<file path="config.mk">
export PLATFORM = ihp-sg13g2
export DESIGN_NAME = ref_wb_drain_ctrl
export DESIGN_NICKNAME = d
export VERILOG_FILES = /design/src/rtl/ref_wb_drain_ctrl.sv
export SDC_FILE = /design/constraint.sdc
export NUM_CORES = 1
export LEC_CHECK = 0
export BUFFER_PORTS_ARGS = -buffer_cell sg13g2_buf_2
export CAP_MARGIN = 30
export CORE_MARGIN = 17
export CORE_UTILIZATION = 40
export CTS_CLUSTER_SIZE = 7
export DETAILED_ROUTE_END_ITERATION = 6
export PLACE_DENSITY = 0.78
export RECOVER_POWER = 100
export SYNTH_ARGS = -nofsm -noshare
export SYNTH_HDL_FRONTEND = slang
export SYNTH_SLANG_ARGS = --single-unit
</file>
<file path="constraint.sdc">
create_clock -name clk -period 2.3 [get_ports clk]
set_clock_uncertainty 0.2 [all_clocks]
set_input_delay 0.46 -clock clk [delete_from_list [all_inputs] [get_ports clk]]
set_output_delay 0.46 -clock clk [all_outputs]
set_load 0.02 [all_outputs]
</file>
<file path="src/rtl/ref_wb_drain_ctrl.sv">
// ref_wb_drain_ctrl: collects per-PE reference writebacks, waits for the ring to drain,
// then releases either the next reference particle or motion update.
module ref_wb_drain_ctrl #(
  parameter int NUM_CELLS    = 64,
  parameter int DRAIN_CYCLES = NUM_CELLS
) (
  input  logic                            clk,
  input  logic                            rst,
  input  logic [NUM_CELLS-1:0]            ref_wb_issued,
  input  logic [NUM_CELLS-1:0]            force_valid,
  input  logic [NUM_CELLS-1:0]            force_wr_enable,
  input  logic                            force_cache_input_buffer_empty,
  input  logic                            all_filter_buffer_empty,
  input  logic                            all_reading_done,
  input  logic                            mu_done,
  output logic                            all_ref_wb_issued,
  output logic                            interconnect_empty,
  output logic                            goto_next_ref,
  output logic                            motion_update_start,
  output logic [$clog2(DRAIN_CYCLES):0]   drain_count,
  output logic                            wb_protocol_err
);
  localparam int CW = $clog2(DRAIN_CYCLES) + 1;
  localparam logic [CW-1:0] DC = CW'(DRAIN_CYCLES);
  typedef enum logic [1:0] {COLLECT, DRAIN, DECIDE, MU_RUN} state_t;
  state_t state_q, state_d;
  logic [NUM_CELLS-1:0] cap_q, cap_d;
  logic [CW-1:0] cnt_q, cnt_d;
  logic all_q, all_d, ie_q, ie_d, goto_q, goto_d, mus_q, mus_d, err_q, err_d;
  always_comb begin
    state_d = state_q;
    cap_d   = cap_q;
    all_d   = all_q;
    cnt_d   = cnt_q;
    goto_d  = 1'b0;
    mus_d   = 1'b0;
    err_d   = err_q | ((state_q != COLLECT) && (|ref_wb_issued));
    case (state_q)
      COLLECT: begin
        cap_d   = cap_q | ref_wb_issued;
        all_d   = &cap_d;
        cnt_d   = '0;
        state_d = all_q ? DRAIN : COLLECT;
      end
      DRAIN: begin
        // any ring traffic restarts the idle window; the count saturates at DC
        cnt_d   = (|force_valid || |force_wr_enable) ? '0 : (cnt_q == DC) ? cnt_q : cnt_q + 1'b1;
        state_d = (cnt_q == DC && force_cache_input_buffer_empty && all_filter_buffer_empty) ? DECIDE : DRAIN;
      end
      DECIDE: begin
        cap_d   = '0;
        all_d   = 1'b0;
        cnt_d   = '0;
        goto_d  = ~all_reading_done;
        mus_d   = all_reading_done;
        state_d = all_reading_done ? MU_RUN : COLLECT;
      end
      default: state_d = mu_done ? COLLECT : MU_RUN;
    endcase
    ie_d = (cnt_d == DC);
  end
  always_ff @(posedge clk or negedge rst) begin
    if (!rst) begin
      state_q <= COLLECT;
      cap_q   <= '0;
      cnt_q   <= '0;
      all_q   <= 1'b0;
      ie_q    <= 1'b0;
      goto_q  <= 1'b0;
      mus_q   <= 1'b0;
      err_q   <= 1'b0;
    end else begin
      state_q <= state_d;
      cap_q   <= cap_d;
      cnt_q   <= cnt_d;
      all_q   <= all_d;
      ie_q    <= ie_d;
      goto_q  <= goto_d;
      mus_q   <= mus_d;
      err_q   <= err_d;
    end
  end
  assign all_ref_wb_issued   = all_q;
  assign interconnect_empty  = ie_q;
  assign goto_next_ref       = goto_q;
  assign motion_update_start = mus_q;
  assign drain_count         = cnt_q;
  assign wb_protocol_err     = err_q;
endmodule
</file>
* Word-level counts from Yosys, hierarchy flattened
Index checks and enable logic that the tools add are counted.
Cells by class: add/sub/neg operators 1, equal/unequal tests 4, muxes and demuxes 12, bitwise logic cells 3, reductions and logical operators 12
Operator list (count):
- 64-bit OR reduction | 3
- 64-bit case mux with 2 select lines | 1
- 64-bit bitwise OR | 1
- 64-bit AND reduction | 1
- 7-bit == test (second input constant) | 2
- 7-bit 2-to-1 mux | 2
- 7-bit case mux with 2 select lines | 1
- 7-bit by 1-bit adder with 7-bit output (second input constant) | 1
- 2-bit 2-to-1 mux | 3
- 2-bit case mux with 3 select lines | 1
- 2-bit nonzero test | 2
- 1-bit logical AND | 3
- 1-bit 2-to-1 mux | 3
- 2-bit by 1-bit == test with 1-bit output (second input constant) | 1
- 2-bit == test (second input constant) | 1
- 2-bit zero test | 1
- 1-bit case mux with 2 select lines | 1
- 2-bit OR reduction | 1
- 1-bit logical OR | 1
- 1-bit NOT | 1
- 1-bit bitwise OR | 1
Word-level totals: register bits 78, input bits 198, output and inout port bits 12, logic and storage cells 40

* Logic depth before layout (Yosys ltp)
Gate-level depths: netlist of the first run.
depth in word-level cells 5, mapped depth 8, mapped depth without buffers 6

* Worst setup path after synthesis of the first run
Ideal clock, no wire load.
path kind input to register, from in force_wr_enable[53], to reg cnt_q[0] (netlist: drain_count[0]), setup time 0.129 ns, arrival 1.281 ns, data required time 1.971 ns, slack 0.689 ns, stages 7, cell sequence nor4_1 -> nand4_1 -> nor4_2 -> nand4_1 -> buf_4 -> nand2b_1 -> o21ai_1
On the way: word-level cells in the longest chain between the ends 4
Ends and longest elaborated chain:
- start, declared | line 11 | input logic [NUM_CELLS-1:0] force_wr_enable,
- 64-bit OR reduction | line 47 | cnt_d = (|force_valid || |force_wr_enable) ? '0 : (cnt_q == DC) ? cnt_q : cnt_q + 1'b1;
- 1-bit logical OR | line 47
- 7-bit 2-to-1 mux | line 47
- 7-bit case mux with 2 select lines | line 38 | case (state_q)
- named net cnt_d[0] | line 28 | logic [CW-1:0] cnt_q, cnt_d;
- end signal, assigned | line 75 | cnt_q <= cnt_d;
- end, declared | line 28
The timed path passes the listed nets, and every way through them passes these cells. A chain may end at the register's enable or synchronous reset.

* Worst setup path in the final report of the first run
from in force_wr_enable[23], to reg cnt_q[4] (netlist: drain_count[4])
Same word-level chain as after synthesis.

==> results.sh, run 1 <==
export IMPL_cp_end_kind="register"
export IMPL_crit_arrival_ns=1.67
export IMPL_fp_dieW_um=166
export IMPL_finalMaxSlewViolations=0
export IMPL_die_area_um2=27600
export IMPL_ios=210
export IMPL_ff_latch_area_um2=3820
export IMPL_vias=4147
export IMPL_min_from="all_reading_done"
export IMPL_synth_cell_types=24
export IMPL_post_route_drc_count=0
export IMPL_clk_latency_ns=0.33
export IMPL_mostFrequentLayoutCells="195 x buf_2, 87 x nor2_1, 78 x dfrbpq_1"
export IMPL_ys_warn_count=1
export IMPL_min_path_type="primary input to register"
export IMPL_ys_seq_elements=78
export IMPL_drt_pass1_iter_count=5
export IMPL_multi_input_area_um2=3000
export IMPL_synth_cells=424
export IMPL_setup_viol=0
export IMPL_status="complete, but fails checks"
export IMPL_relSlewSlack_pct=90.1
export IMPL_reg2reg_slack_ns=0.76
export IMPL_syn2layout_area_growth_pct=34.5
export IMPL_antenna_found_initial=0
export IMPL_antennaDiodeCount=0
export IMPL_use_metal4_pct=0
export IMPL_grt_ovfl_total=0
export IMPL_hpwlAfterDp_um=17200
export IMPL_grt_use_total_pct=9.72
export IMPL_clock_fmax_ghz=0.603
export IMPL_cts_setup_buffers=0
export IMPL_drive_gt1_share_pct=31.9
export IMPL_start_util_pct=41.3
export IMPL_fin_tns_setup_ns=0
export IMPL_fin_crit_sh_pct=72.1
export IMPL_htree_levels=4
export IMPL_first_iter_violations=247
export IMPL_tapCellCount=0
export IMPL_hold_buffers=0
export IMPL_grt_util_metal2_pct=23.2
export IMPL_cts_clk_slew_worst_paths_ns=0.03
export IMPL_drt_wl_total_um=19900
export IMPL_core_um2=16900
export IMPL_post_synth_cell_area_avg_um2=16.5
export IMPL_ys_seq_area_share_pct=54.7
export IMPL_finalNetCount=872
export IMPL_top_usage_layer="Metal2"
export IMPL_worstHoldEndpoint="goto_next_ref"
export IMPL_cts_resized_gates=0
export IMPL_cts_tree="built"
export IMPL_report_final_hold_viol_count=0
export IMPL_grt_max_degree=17
export IMPL_critPathKind="primary input to register"
export IMPL_numPortBuffers=209
export IMPL_worst_pin_slew_ns=0.249
export IMPL_start_kind="primary input"
export IMPL_fillers=918
export IMPL_cts_sinks=78
export IMPL_layout_commonest_cell="buf_2"
export IMPL_grt_pass1_vias=4157
export IMPL_place_congestion=0.640
export IMPL_rsz0062_at_grt="no"
export IMPL_wl_per_cell_um=29.5
export IMPL_route_antenna_remaining_nets=0
export IMPL_root_buffer="buf_4"
export IMPL_reg2reg_from="state_q[0]"
export IMPL_grt_pass1_wl_um=30200
export IMPL_violations="fanout limit"
export IMPL_synthFlopType="dfrbpq_1"
export IMPL_cts_buffers=17
export IMPL_required_ns=2.31
export IMPL_holdPathStages=2
export IMPL_reg2reg_depth=7
export IMPL_drv_fanout=1
export IMPL_die_h_um=166
export IMPL_p_per_area_nw_per_um2=316
export IMPL_fin_crit_ns=1.66
export IMPL_cp_max_fo=8
export IMPL_worst_hold_slack_ns=0.0644
export IMPL_row_count=34
export IMPL_max_vdd_ir_drop_mv=3.48
export IMPL_vias_per_cell=6.15
export IMPL_timing_rr_end="cap_q[17]"
export IMPL_p_leak_nw=530
export IMPL_syn_cell_area_um2=6980
export IMPL_cts_max_path_buffers=2
export IMPL_cap_violations=0
export IMPL_synth_fp_nets=622
export IMPL_use_metal3_pct=16.4
[worst max-delay path by stage]
stage	start	to
finish	force_wr_enable[23]	drain_count[4]
global route	force_wr_enable[23]	drain_count[4]
CTS	force_wr_enable[23]	drain_count[4]
detailed placement	force_wr_enable[23]	drain_count[4]
global placement	force_wr_enable[23]	drain_count[0]
floorplan	force_wr_enable[53]	drain_count[0]
[synth_stat cells, drive strengths merged, types with 3 or more instances]
master | number | area share, %
a21o | 6 | 1.1
a21oi | 69 | 9.0
buf | 16 | 2.0
dfrbpq | 78 | 55
inv | 4 | 0.31
nand2 | 13 | 1.4
nand2b | 7 | 0.91
nand3 | 3 | 0.39
nand4 | 12 | 1.9
nor2 | 87 | 9.0
nor2b | 3 | 0.39
nor3 | 3 | 0.39
nor4 | 60 | 9.7
o21ai | 29 | 3.8
or2 | 24 | 3.1
or4 | 3 | 0.62
[cells by family (layout without fill, tap and decap cells)]
family,after synthesis,count (layout),synth area share [%]
AOI/OAI and AO/OA,105,105,14.0
buffers and inverters,20,270,2.31
DFF,78,78,54.7
muxes,2,2,0.546
and+or+nand+nor,219,219,28.4
[metrics by stage]
stage                     cells  setup slack [ns]  power, W  area, µm²  util (%)
after CTS                   674             0.648   0.00298       9420      55.8
final                       674             0.643   0.00296       9390      55.6
after global routing        674             0.519   0.00306       9390      55.6
after floorplan             424             0.689   0.00193       6980         -
after global placement      655             0.354   0.00209       9020      53.4
after detailed placement    655             0.319   0.00210       9020      53.4
[layer usage]
layer	part of all wire [%]	routed length, µm
Metal5	0	0
Metal4	3.4	678
Metal3	50	9930
Metal2	47	9250
[state kept, by name, indices dropped and copies added, names as in the netlist]
register and count:
cap_q 64, drain_count 7, wb_protocol_err 1, interconnect_empty 1, state_q 2, goto_next_ref 1, all_ref_wb_issued 1, motion_update_start 1
[where the power goes]
group	total [W]	switching [W]	internal [W]
Sequential	0.00186	0.0000177	0.00184
Clock	0.000874	0.000348	0.000526
Combinational	0.000228	0.000108	0.000119
Total	0.00296	0.000474	0.00249
[critical path: stages]
cell and delay, ns:
buf_2 0.06, nor4_1 0.18, nand4_1 0.16, nor4_1 0.27, nand4_1 0.15, buf_1 0.17
a21oi_1 0.12, a21o_1 0.10
[final cells by class]
cell class | count | share of cell area [%]
inverters | 4 | 0.232
clock buffers | 17 | 4.17
flip-flops and latches | 78 | 40.7
repair buffers | 247 | 22.9
clock inverters | 2 | 0.116
multi-input cells | 326 | 31.9
No activity file was read; power rests on OpenSTA's default activity.
==> run 2: changes to the inputs <==
--- a/config.mk
+++ b/config.mk
@@ -5,13 +5,14 @@
 export SDC_FILE = /design/constraint.sdc
 export NUM_CORES = 1
 export LEC_CHECK = 0
+export ABC_AREA = 1
 export BUFFER_PORTS_ARGS = -buffer_cell sg13g2_buf_2
 export CAP_MARGIN = 30
 export CORE_MARGIN = 17
 export CORE_UTILIZATION = 40
 export CTS_CLUSTER_SIZE = 7
 export DETAILED_ROUTE_END_ITERATION = 6
-export PLACE_DENSITY = 0.78
+export PLACE_DENSITY = 0.79
 export RECOVER_POWER = 100
 export SYNTH_ARGS = -nofsm -noshare
 export SYNTH_HDL_FRONTEND = slang
==> constraint.sdc (replaced) <==
create_clock -name clk -period 1.4 [get_ports clk]
set_clock_uncertainty 0.2 [all_clocks]
set_input_delay 0.28 -clock clk [delete_from_list [all_inputs] [get_ports clk]]
set_output_delay 0.28 -clock clk [all_outputs]
set_load 0.02 [all_outputs]
==> run 2 against run 1 <==
The flow finishes with violations (fanout limit, setup timing). Core utilization up 6.6 points. Worst setup slack worse by 0.67 ns. First-iteration DRC count up 41%. Critical path type unchanged. Largest cell class is now multi-input gates.
==> results.sh, run 2 <==
export IMPL_status="complete, but fails checks"
export IMPL_violations="fanout limit, setup timing"
export IMPL_cts_tree="built"
export IMPL_cts_sinks=78
export IMPL_relSlewSlack_pct=90.1
export IMPL_worst_pin_slew_ns=0.248
export IMPL_cp_end_kind="register"
export IMPL_finalNetCount=1204
export IMPL_fin_tns_setup_ns=-0.0316
export IMPL_place_congestion=0.615
export IMPL_critPathSlowestCell="dlygate4sd3_1"
export IMPL_crit_arrival_ns=1.40
export IMPL_cts_max_path_buffers=2
export IMPL_synth_cell_types=25
export IMPL_synth_most_common_cell="nor2_1"
export IMPL_rsz0062_at_grt="yes"
export IMPL_drv_fanout=1
export IMPL_cp_max_fo=3
export IMPL_numPortBuffers=209
export IMPL_route_antenna_remaining_nets=0
export IMPL_drt_pass1_iter_count=5
export IMPL_ys_seq_elements=78
export IMPL_syn_cell_area_um2=8210
export IMPL_grt_max_degree=17
export IMPL_synthFlopType="dfrbpq_1"
export IMPL_grt_use_total_pct=10.0
export IMPL_report_final_hold_viol_count=0
export IMPL_yosysTopAreaCell="dfrbpq_1"
export IMPL_synth_common_cells="199 x nor2_1, 103 x nand2_1, 78 x dfrbpq_1"
export IMPL_die_area_um2=31400
export IMPL_antennaDiodeCount=0
export IMPL_grt_pass1_vias=5449
export IMPL_drt_wl_total_um=23800
export IMPL_vias_per_cell=5.44
export IMPL_min_path_type="primary input to register"
export IMPL_cp_slowest_stage_delay_ns=0.36
export IMPL_required_ns=1.36
export IMPL_setup_viol=1
export IMPL_fin_crit_ns=1.43
export IMPL_root_buffer="buf_8"
export IMPL_largest_register_ff_count=64
export IMPL_synth_cells=623
export IMPL_fin_ws_ns=-0.0316
export IMPL_synth_fp_nets=821
export IMPL_first_iter_violations=348
export IMPL_ios=210
export IMPL_cts_buffers=17
export IMPL_fin_crit_sh_pct=102
export IMPL_cap_violations=0
export IMPL_clock_fmax_ghz=0.699
export IMPL_post_synth_cell_area_avg_um2=13.2
export IMPL_finalMaxSlewViolations=0
export IMPL_utilization_pct=62.2
export IMPL_layout_commonest_cell="buf_2"
export IMPL_start_util_pct=41.2
export IMPL_ys_seq_area_share_pct=46.5
export IMPL_synthTopCellsByArea="dfrbpq_1 47%, nor2_1 18%, nand2_1 9.1%"
export IMPL_row_count=37
export IMPL_p_per_area_nw_per_um2=503
export IMPL_mostFrequentLayoutCells="200 x buf_2, 199 x nor2_1, 139 x buf_1"
export IMPL_wl_per_cell_um=23.6
export IMPL_crit_path_cell_trace="dlygate4sd3_1 -> buf_2 -> nor4_1 -> nand4_1 -> nor4_2 -> o21ai_1"
export IMPL_vias=5473
export IMPL_post_route_drc_count=0
export IMPL_clk_latency_ns=0.30
export IMPL_top_register="cap_q"
export IMPL_die_h_um=177
export IMPL_cts_clk_slew_worst_paths_ns=0.03
export IMPL_start_kind="primary input"
export IMPL_syn2layout_area_growth_pct=50.9
export IMPL_ys_warn_count=1
export IMPL_critPathKind="primary input to register"
export IMPL_htree_levels=4
export IMPL_max_vdd_ir_drop_mv=17.7
export IMPL_grt_pass1_wl_um=35800
export IMPL_grt_ovfl_total=0
export IMPL_p_leak_nw=563
export IMPL_hpwlAfterDp_um=18900
export IMPL_tapCellCount=0
export IMPL_antenna_found_initial=0
export IMPL_fp_dieW_um=177
export IMPL_core_um2=19900
export IMPL_yosysTopAreaCellShare_pct=46.5
export IMPL_drive_gt1_share_pct=24.0
## run 2: changes by cell type after synthesis, sizes merged, moves of 3 or more
cell / delta
nor4: -29
nor2b: +3
nand2b: +18
nand3: +11
nor2: +116
or2: -23
nand2: +93
a21oi: -4
a21o: -6
inv: +42
o21ai: -18
xnor2: +4
## run 2: through the flow
stage	total power, W	setup WS (ns)	hold WS (ns)	std cells	cell area (µm²)
after floorplan	0.00331	0.0861	0.0625	623	8210
after global placement	0.00370	-0.104	0.0722	942	10900
after detailed placement	0.00372	-0.138	0.0742	942	10900
after CTS	0.00620	0.00396	0.00898	999	12300
after global routing	0.00642	-0.0823	0.0176	1006	12400
final	0.00623	-0.0316	0.0370	1006	12400
## run 2: layout make-up
cell class / count / area (µm²)
Inverter: 46 / 272
Clock buffer: 17 / 749
Sequential cell: 78 / 3820
Clock inverter: 2 / 10.9
Timing Repair Buffer: 378 / 3460
Fill cell: 1050 / 7540
Multi-Input combinational cell: 485 / 4080
## run 2: power breakdown
group	internal [W]	switching (W)
clock network	0.00171	0.000715
logic	0.000407	0.000455
registers	0.00290	0.0000415
## run 2: final timing paths
check                           slack (ns)            endpoint         startpoint  depth (start not counted)
worst max register to register        0.04  interconnect_empty         state_q[0]                         14
worst min-delay path                  0.04           cap_q[35]  ref_wb_issued[35]                          3
min in group asynchronous             0.20            cap_q[7]                rst                          2
worst min register to register        0.08           cap_q[45]          cap_q[45]                          2
worst max-delay path                 -0.03     wb_protocol_err  ref_wb_issued[62]                          6
max in group asynchronous             0.44           cap_q[46]                rst                          3
## run 2: critical path, delay by kind of cell
| family | cells | cell delay (ns) |
|---|---|---|
| AOI/OAI and AO/OA | 1 | 0.08 |
| and+or+nand+nor | 3 | 0.58 |
| buffers and inverters | 2 | 0.45 |
## run 2: cells by family after synthesis
| kind of cell | count (synthesis) | synth area share, % |
|---|---|---|
| AOI/OAI and AO/OA | 76 | 8.39 |
| buffers and inverters | 60 | 4.93 |
| xor gates and xnor gates | 5 | 0.884 |
| DFF | 78 | 46.5 |
| and+or+nand+nor | 404 | 39.3 |
## run 2: repair_timing
item,in CTS,in global routing
gates resized for setup,0,15
hold endpoints to repair,38,1
hold buffers,38,1
setup buffers,0,6
endpoints found under the setup margin,0,10
## run 2: per-layer routing
layer	part of all wire, %	routed length (µm)	up-vias	GRT usage (%)
Metal1	-	-	2846	-
Metal2	55	13000	2445	26.5
Metal3	41	9700	182	14.8
Metal4	4.5	1070	0	0
Metal5	0	0	-	0
==> run 3: changes to the inputs <==
--- a/config.mk
+++ b/config.mk
@@ -5,14 +5,13 @@
 export SDC_FILE = /design/constraint.sdc
 export NUM_CORES = 1
 export LEC_CHECK = 0
-export ABC_AREA = 1
 export BUFFER_PORTS_ARGS = -buffer_cell sg13g2_buf_2
 export CAP_MARGIN = 30
 export CORE_MARGIN = 17
 export CORE_UTILIZATION = 40
-export CTS_CLUSTER_SIZE = 7
+export CTS_BUF_LIST = sg13g2_buf_8
 export DETAILED_ROUTE_END_ITERATION = 6
-export PLACE_DENSITY = 0.79
+export PLACE_DENSITY = 0.81
 export RECOVER_POWER = 100
 export SYNTH_ARGS = -nofsm -noshare
 export SYNTH_HDL_FRONTEND = slang
==> run 3 against run 2 <==
Sequential power increased by 4%. The run still ends with fanout limit, setup timing unresolved. Hold slack improved by 0.016 ns. Routed wire length is 9.9% lower. Maximum frequency decreased by 6.3%. Critical endpoint is now drain_count[0]. Register-to-register slack got worse by 0.04 ns. Flip-flop and latch count unchanged. Non-clock buffer count down 110. Core utilization down 3.7 points. Die area fell by 12%.
==> results.sh, run 3 (synthesis gave the netlist of run 1 again) <==
export IMPL_status="complete, but fails checks"
export IMPL_violations="fanout limit, setup timing"
export IMPL_critPathSlowestCell="nand4_1"
export IMPL_worst_hold_slack_ns=0.0533
export IMPL_top_register="cap_q"
export IMPL_multi_input_area_um2=3180
export IMPL_drive_gt1_share_pct=35.0
export IMPL_max_vdd_ir_drop_mv=7.24
export IMPL_fin_crit_sh_pct=109
export IMPL_report_final_hold_viol_count=0
export IMPL_comb_power_share_pct=8.4
export IMPL_power_frac_seq_pct=62.0
export IMPL_die_area_um2=27600
export IMPL_clk_latency_ns=0.23
export IMPL_vias=4333
export IMPL_cts_clk_slew_worst_paths_ns=0.03
export IMPL_crit_arrival_ns=1.42
export IMPL_switching_share_pct=16.3
export IMPL_clock_fmax_ghz=0.655
export IMPL_cts_buffers=17
export IMPL_grt_max_degree=17
export IMPL_antenna_found_initial=0
export IMPL_setup_viol=8
export IMPL_reg2reg_depth=7
export IMPL_htree_levels=4
export IMPL_fin_ws_ns=-0.127
export IMPL_grt_pass1_vias=4398
export IMPL_core_um2=16900
export IMPL_vias_per_cell=6.23
export IMPL_ios=210
export IMPL_internal_power_w=0.00414
export IMPL_drv_fanout=1
export IMPL_reg2reg_slack_ns=0
export IMPL_crit_path_cell_trace="buf_2 -> nor4_2 -> nand4_1 -> nor4_2 -> buf_2 -> nand4_1 -> buf_4 -> nand2b_1 -> o21ai_1"
export IMPL_tapCellCount=0
export IMPL_rsz0062_at_grt="yes"
export IMPL_fp_dieW_um=166
export IMPL_grt_use_total_pct=10.3
export IMPL_drt_pass1_iter_count=5
export IMPL_timing_rr_end="drain_count[0]"
export IMPL_p_switching_w=0.000804
export IMPL_ff_latch_area_um2=3820
export IMPL_first_iter_violations=285
export IMPL_start_kind="primary input"
export IMPL_grt_ovfl_total=0
export IMPL_power_share_clock_pct=29.7
export IMPL_start_util_pct=41.3
export IMPL_wl_per_cell_um=30.8
export IMPL_required_ns=1.29
export IMPL_min_path_type="primary input to register"
export IMPL_die_h_um=166
export IMPL_numPortBuffers=209
export IMPL_place_area_um2=9210
export IMPL_antennaDiodeCount=0
export IMPL_fillers=892
export IMPL_largest_register_ff_count=64
export IMPL_critPathKind="primary input to register"
export IMPL_fin_crit_ns=1.53
export IMPL_layout_commonest_cell="buf_2"
export IMPL_worst_pin_slew_ns=0.278
export IMPL_p_leak_nw=508
export IMPL_post_route_drc_count=0
export IMPL_final_area_um2=9880
export IMPL_root_buffer="buf_8"
export IMPL_drt_wl_total_um=21400
export IMPL_cp_max_fo=8
export IMPL_route_antenna_remaining_nets=0
export IMPL_p_per_area_nw_per_um2=500
export IMPL_grt_pass1_wl_um=31700
export IMPL_place_congestion=0.656
export IMPL_crit_end="drain_count[0]"
export IMPL_cts_max_path_buffers=2
export IMPL_finalMaxSlewViolations=0
export IMPL_cp_end_kind="register"
export IMPL_cts_tree="built"
export IMPL_reg2reg_from="state_q[1]"
export IMPL_finalNetCount=893
export IMPL_syn2layout_area_growth_pct=41.5
export IMPL_hpwlAfterDp_um=18000
export IMPL_relSlewSlack_pct=88.9
export IMPL_mostFrequentLayoutCells="198 x buf_2, 86 x nor2_1, 78 x dfrbpq_1"
export IMPL_row_count=34
export IMPL_cts_sinks=78
export IMPL_cp_slowest_stage_delay_ns=0.20
export IMPL_worstSetupStartpoint="force_valid[7]"
export IMPL_cap_violations=0
[run 3: worst min-delay path by stage]
stage / from / endpoint / slack, ns / cells after the start
global placement: cap_q[23] / cap_q[23] / 0.07 / 2
CTS: ref_wb_issued[23] / cap_q[23] / 0.04 / 3
finish: ref_wb_issued[11] / cap_q[11] / 0.05 / 3
global route: ref_wb_issued[4] / cap_q[4] / 0.04 / 3
floorplan: cap_q[0] / cap_q[0] / 0.06 / 2
detailed placement: cap_q[52] / cap_q[52] / 0.07 / 2
[run 3: metal layers]
metal | track usage [%] | wire length, µm
Metal4 | 0.181 | 698
Metal2 | 23.7 | 10100
Metal5 | 0 | 4
Metal3 | 17.9 | 10700
[run 3: worst max-delay path: cells and delay by family]
family / cells / cell delay, ns
AO/OA/AOI/OAI: 1 / 0.11
AND/OR/NAND/NOR: 5 / 0.73
buffers and inverters: 3 / 0.31
[run 3: power groups by stage]
stage                     Combinational, W  Clock (W)  Sequential [W]
after floorplan                  0.0000860          0         0.00308
after global placement            0.000373          0         0.00308
after detailed placement          0.000387          0         0.00308
after CTS                         0.000401    0.00149         0.00306
after global routing              0.000451    0.00156         0.00307
final                             0.000414    0.00147         0.00306
[run 3: timing repair]
action / 4_1_cts / 5_1_grt
pin swaps: 6 / 9
setup buffers: 0 / 2
resized for setup: 12 / 15
endpoints found under the hold margin: 1 / 0
hold buffers: 1 / 0
setup endpoints to repair: 8 / 38
[run 3: per-stage QoR]
stage | setup TNS (ns) | power (W) | std cells | setup slack [ns] | util, %
finish | -0.595 | 0.00494 | 695 | -0.127 | 58.4
detailed placement | -2.42 | 0.00347 | 673 | -0.341 | 54.5
floorplan | 0 | 0.00316 | 424 | 0.00242 | -
global route | -1.98 | 0.00508 | 695 | -0.149 | 58.4
global placement | -1.95 | 0.00345 | 672 | -0.251 | 54.5
CTS | -0.0166 | 0.00495 | 693 | -0.0166 | 57.9
[run 3: layout make-up]
cell class	count	share of cell area [%]
clock buffers	17	4.06
clock inverters	2	0.110
inverters	4	0.220
multi-input cells	326	32.2
flip-flops and latches	78	38.7
repair buffers	268	24.7
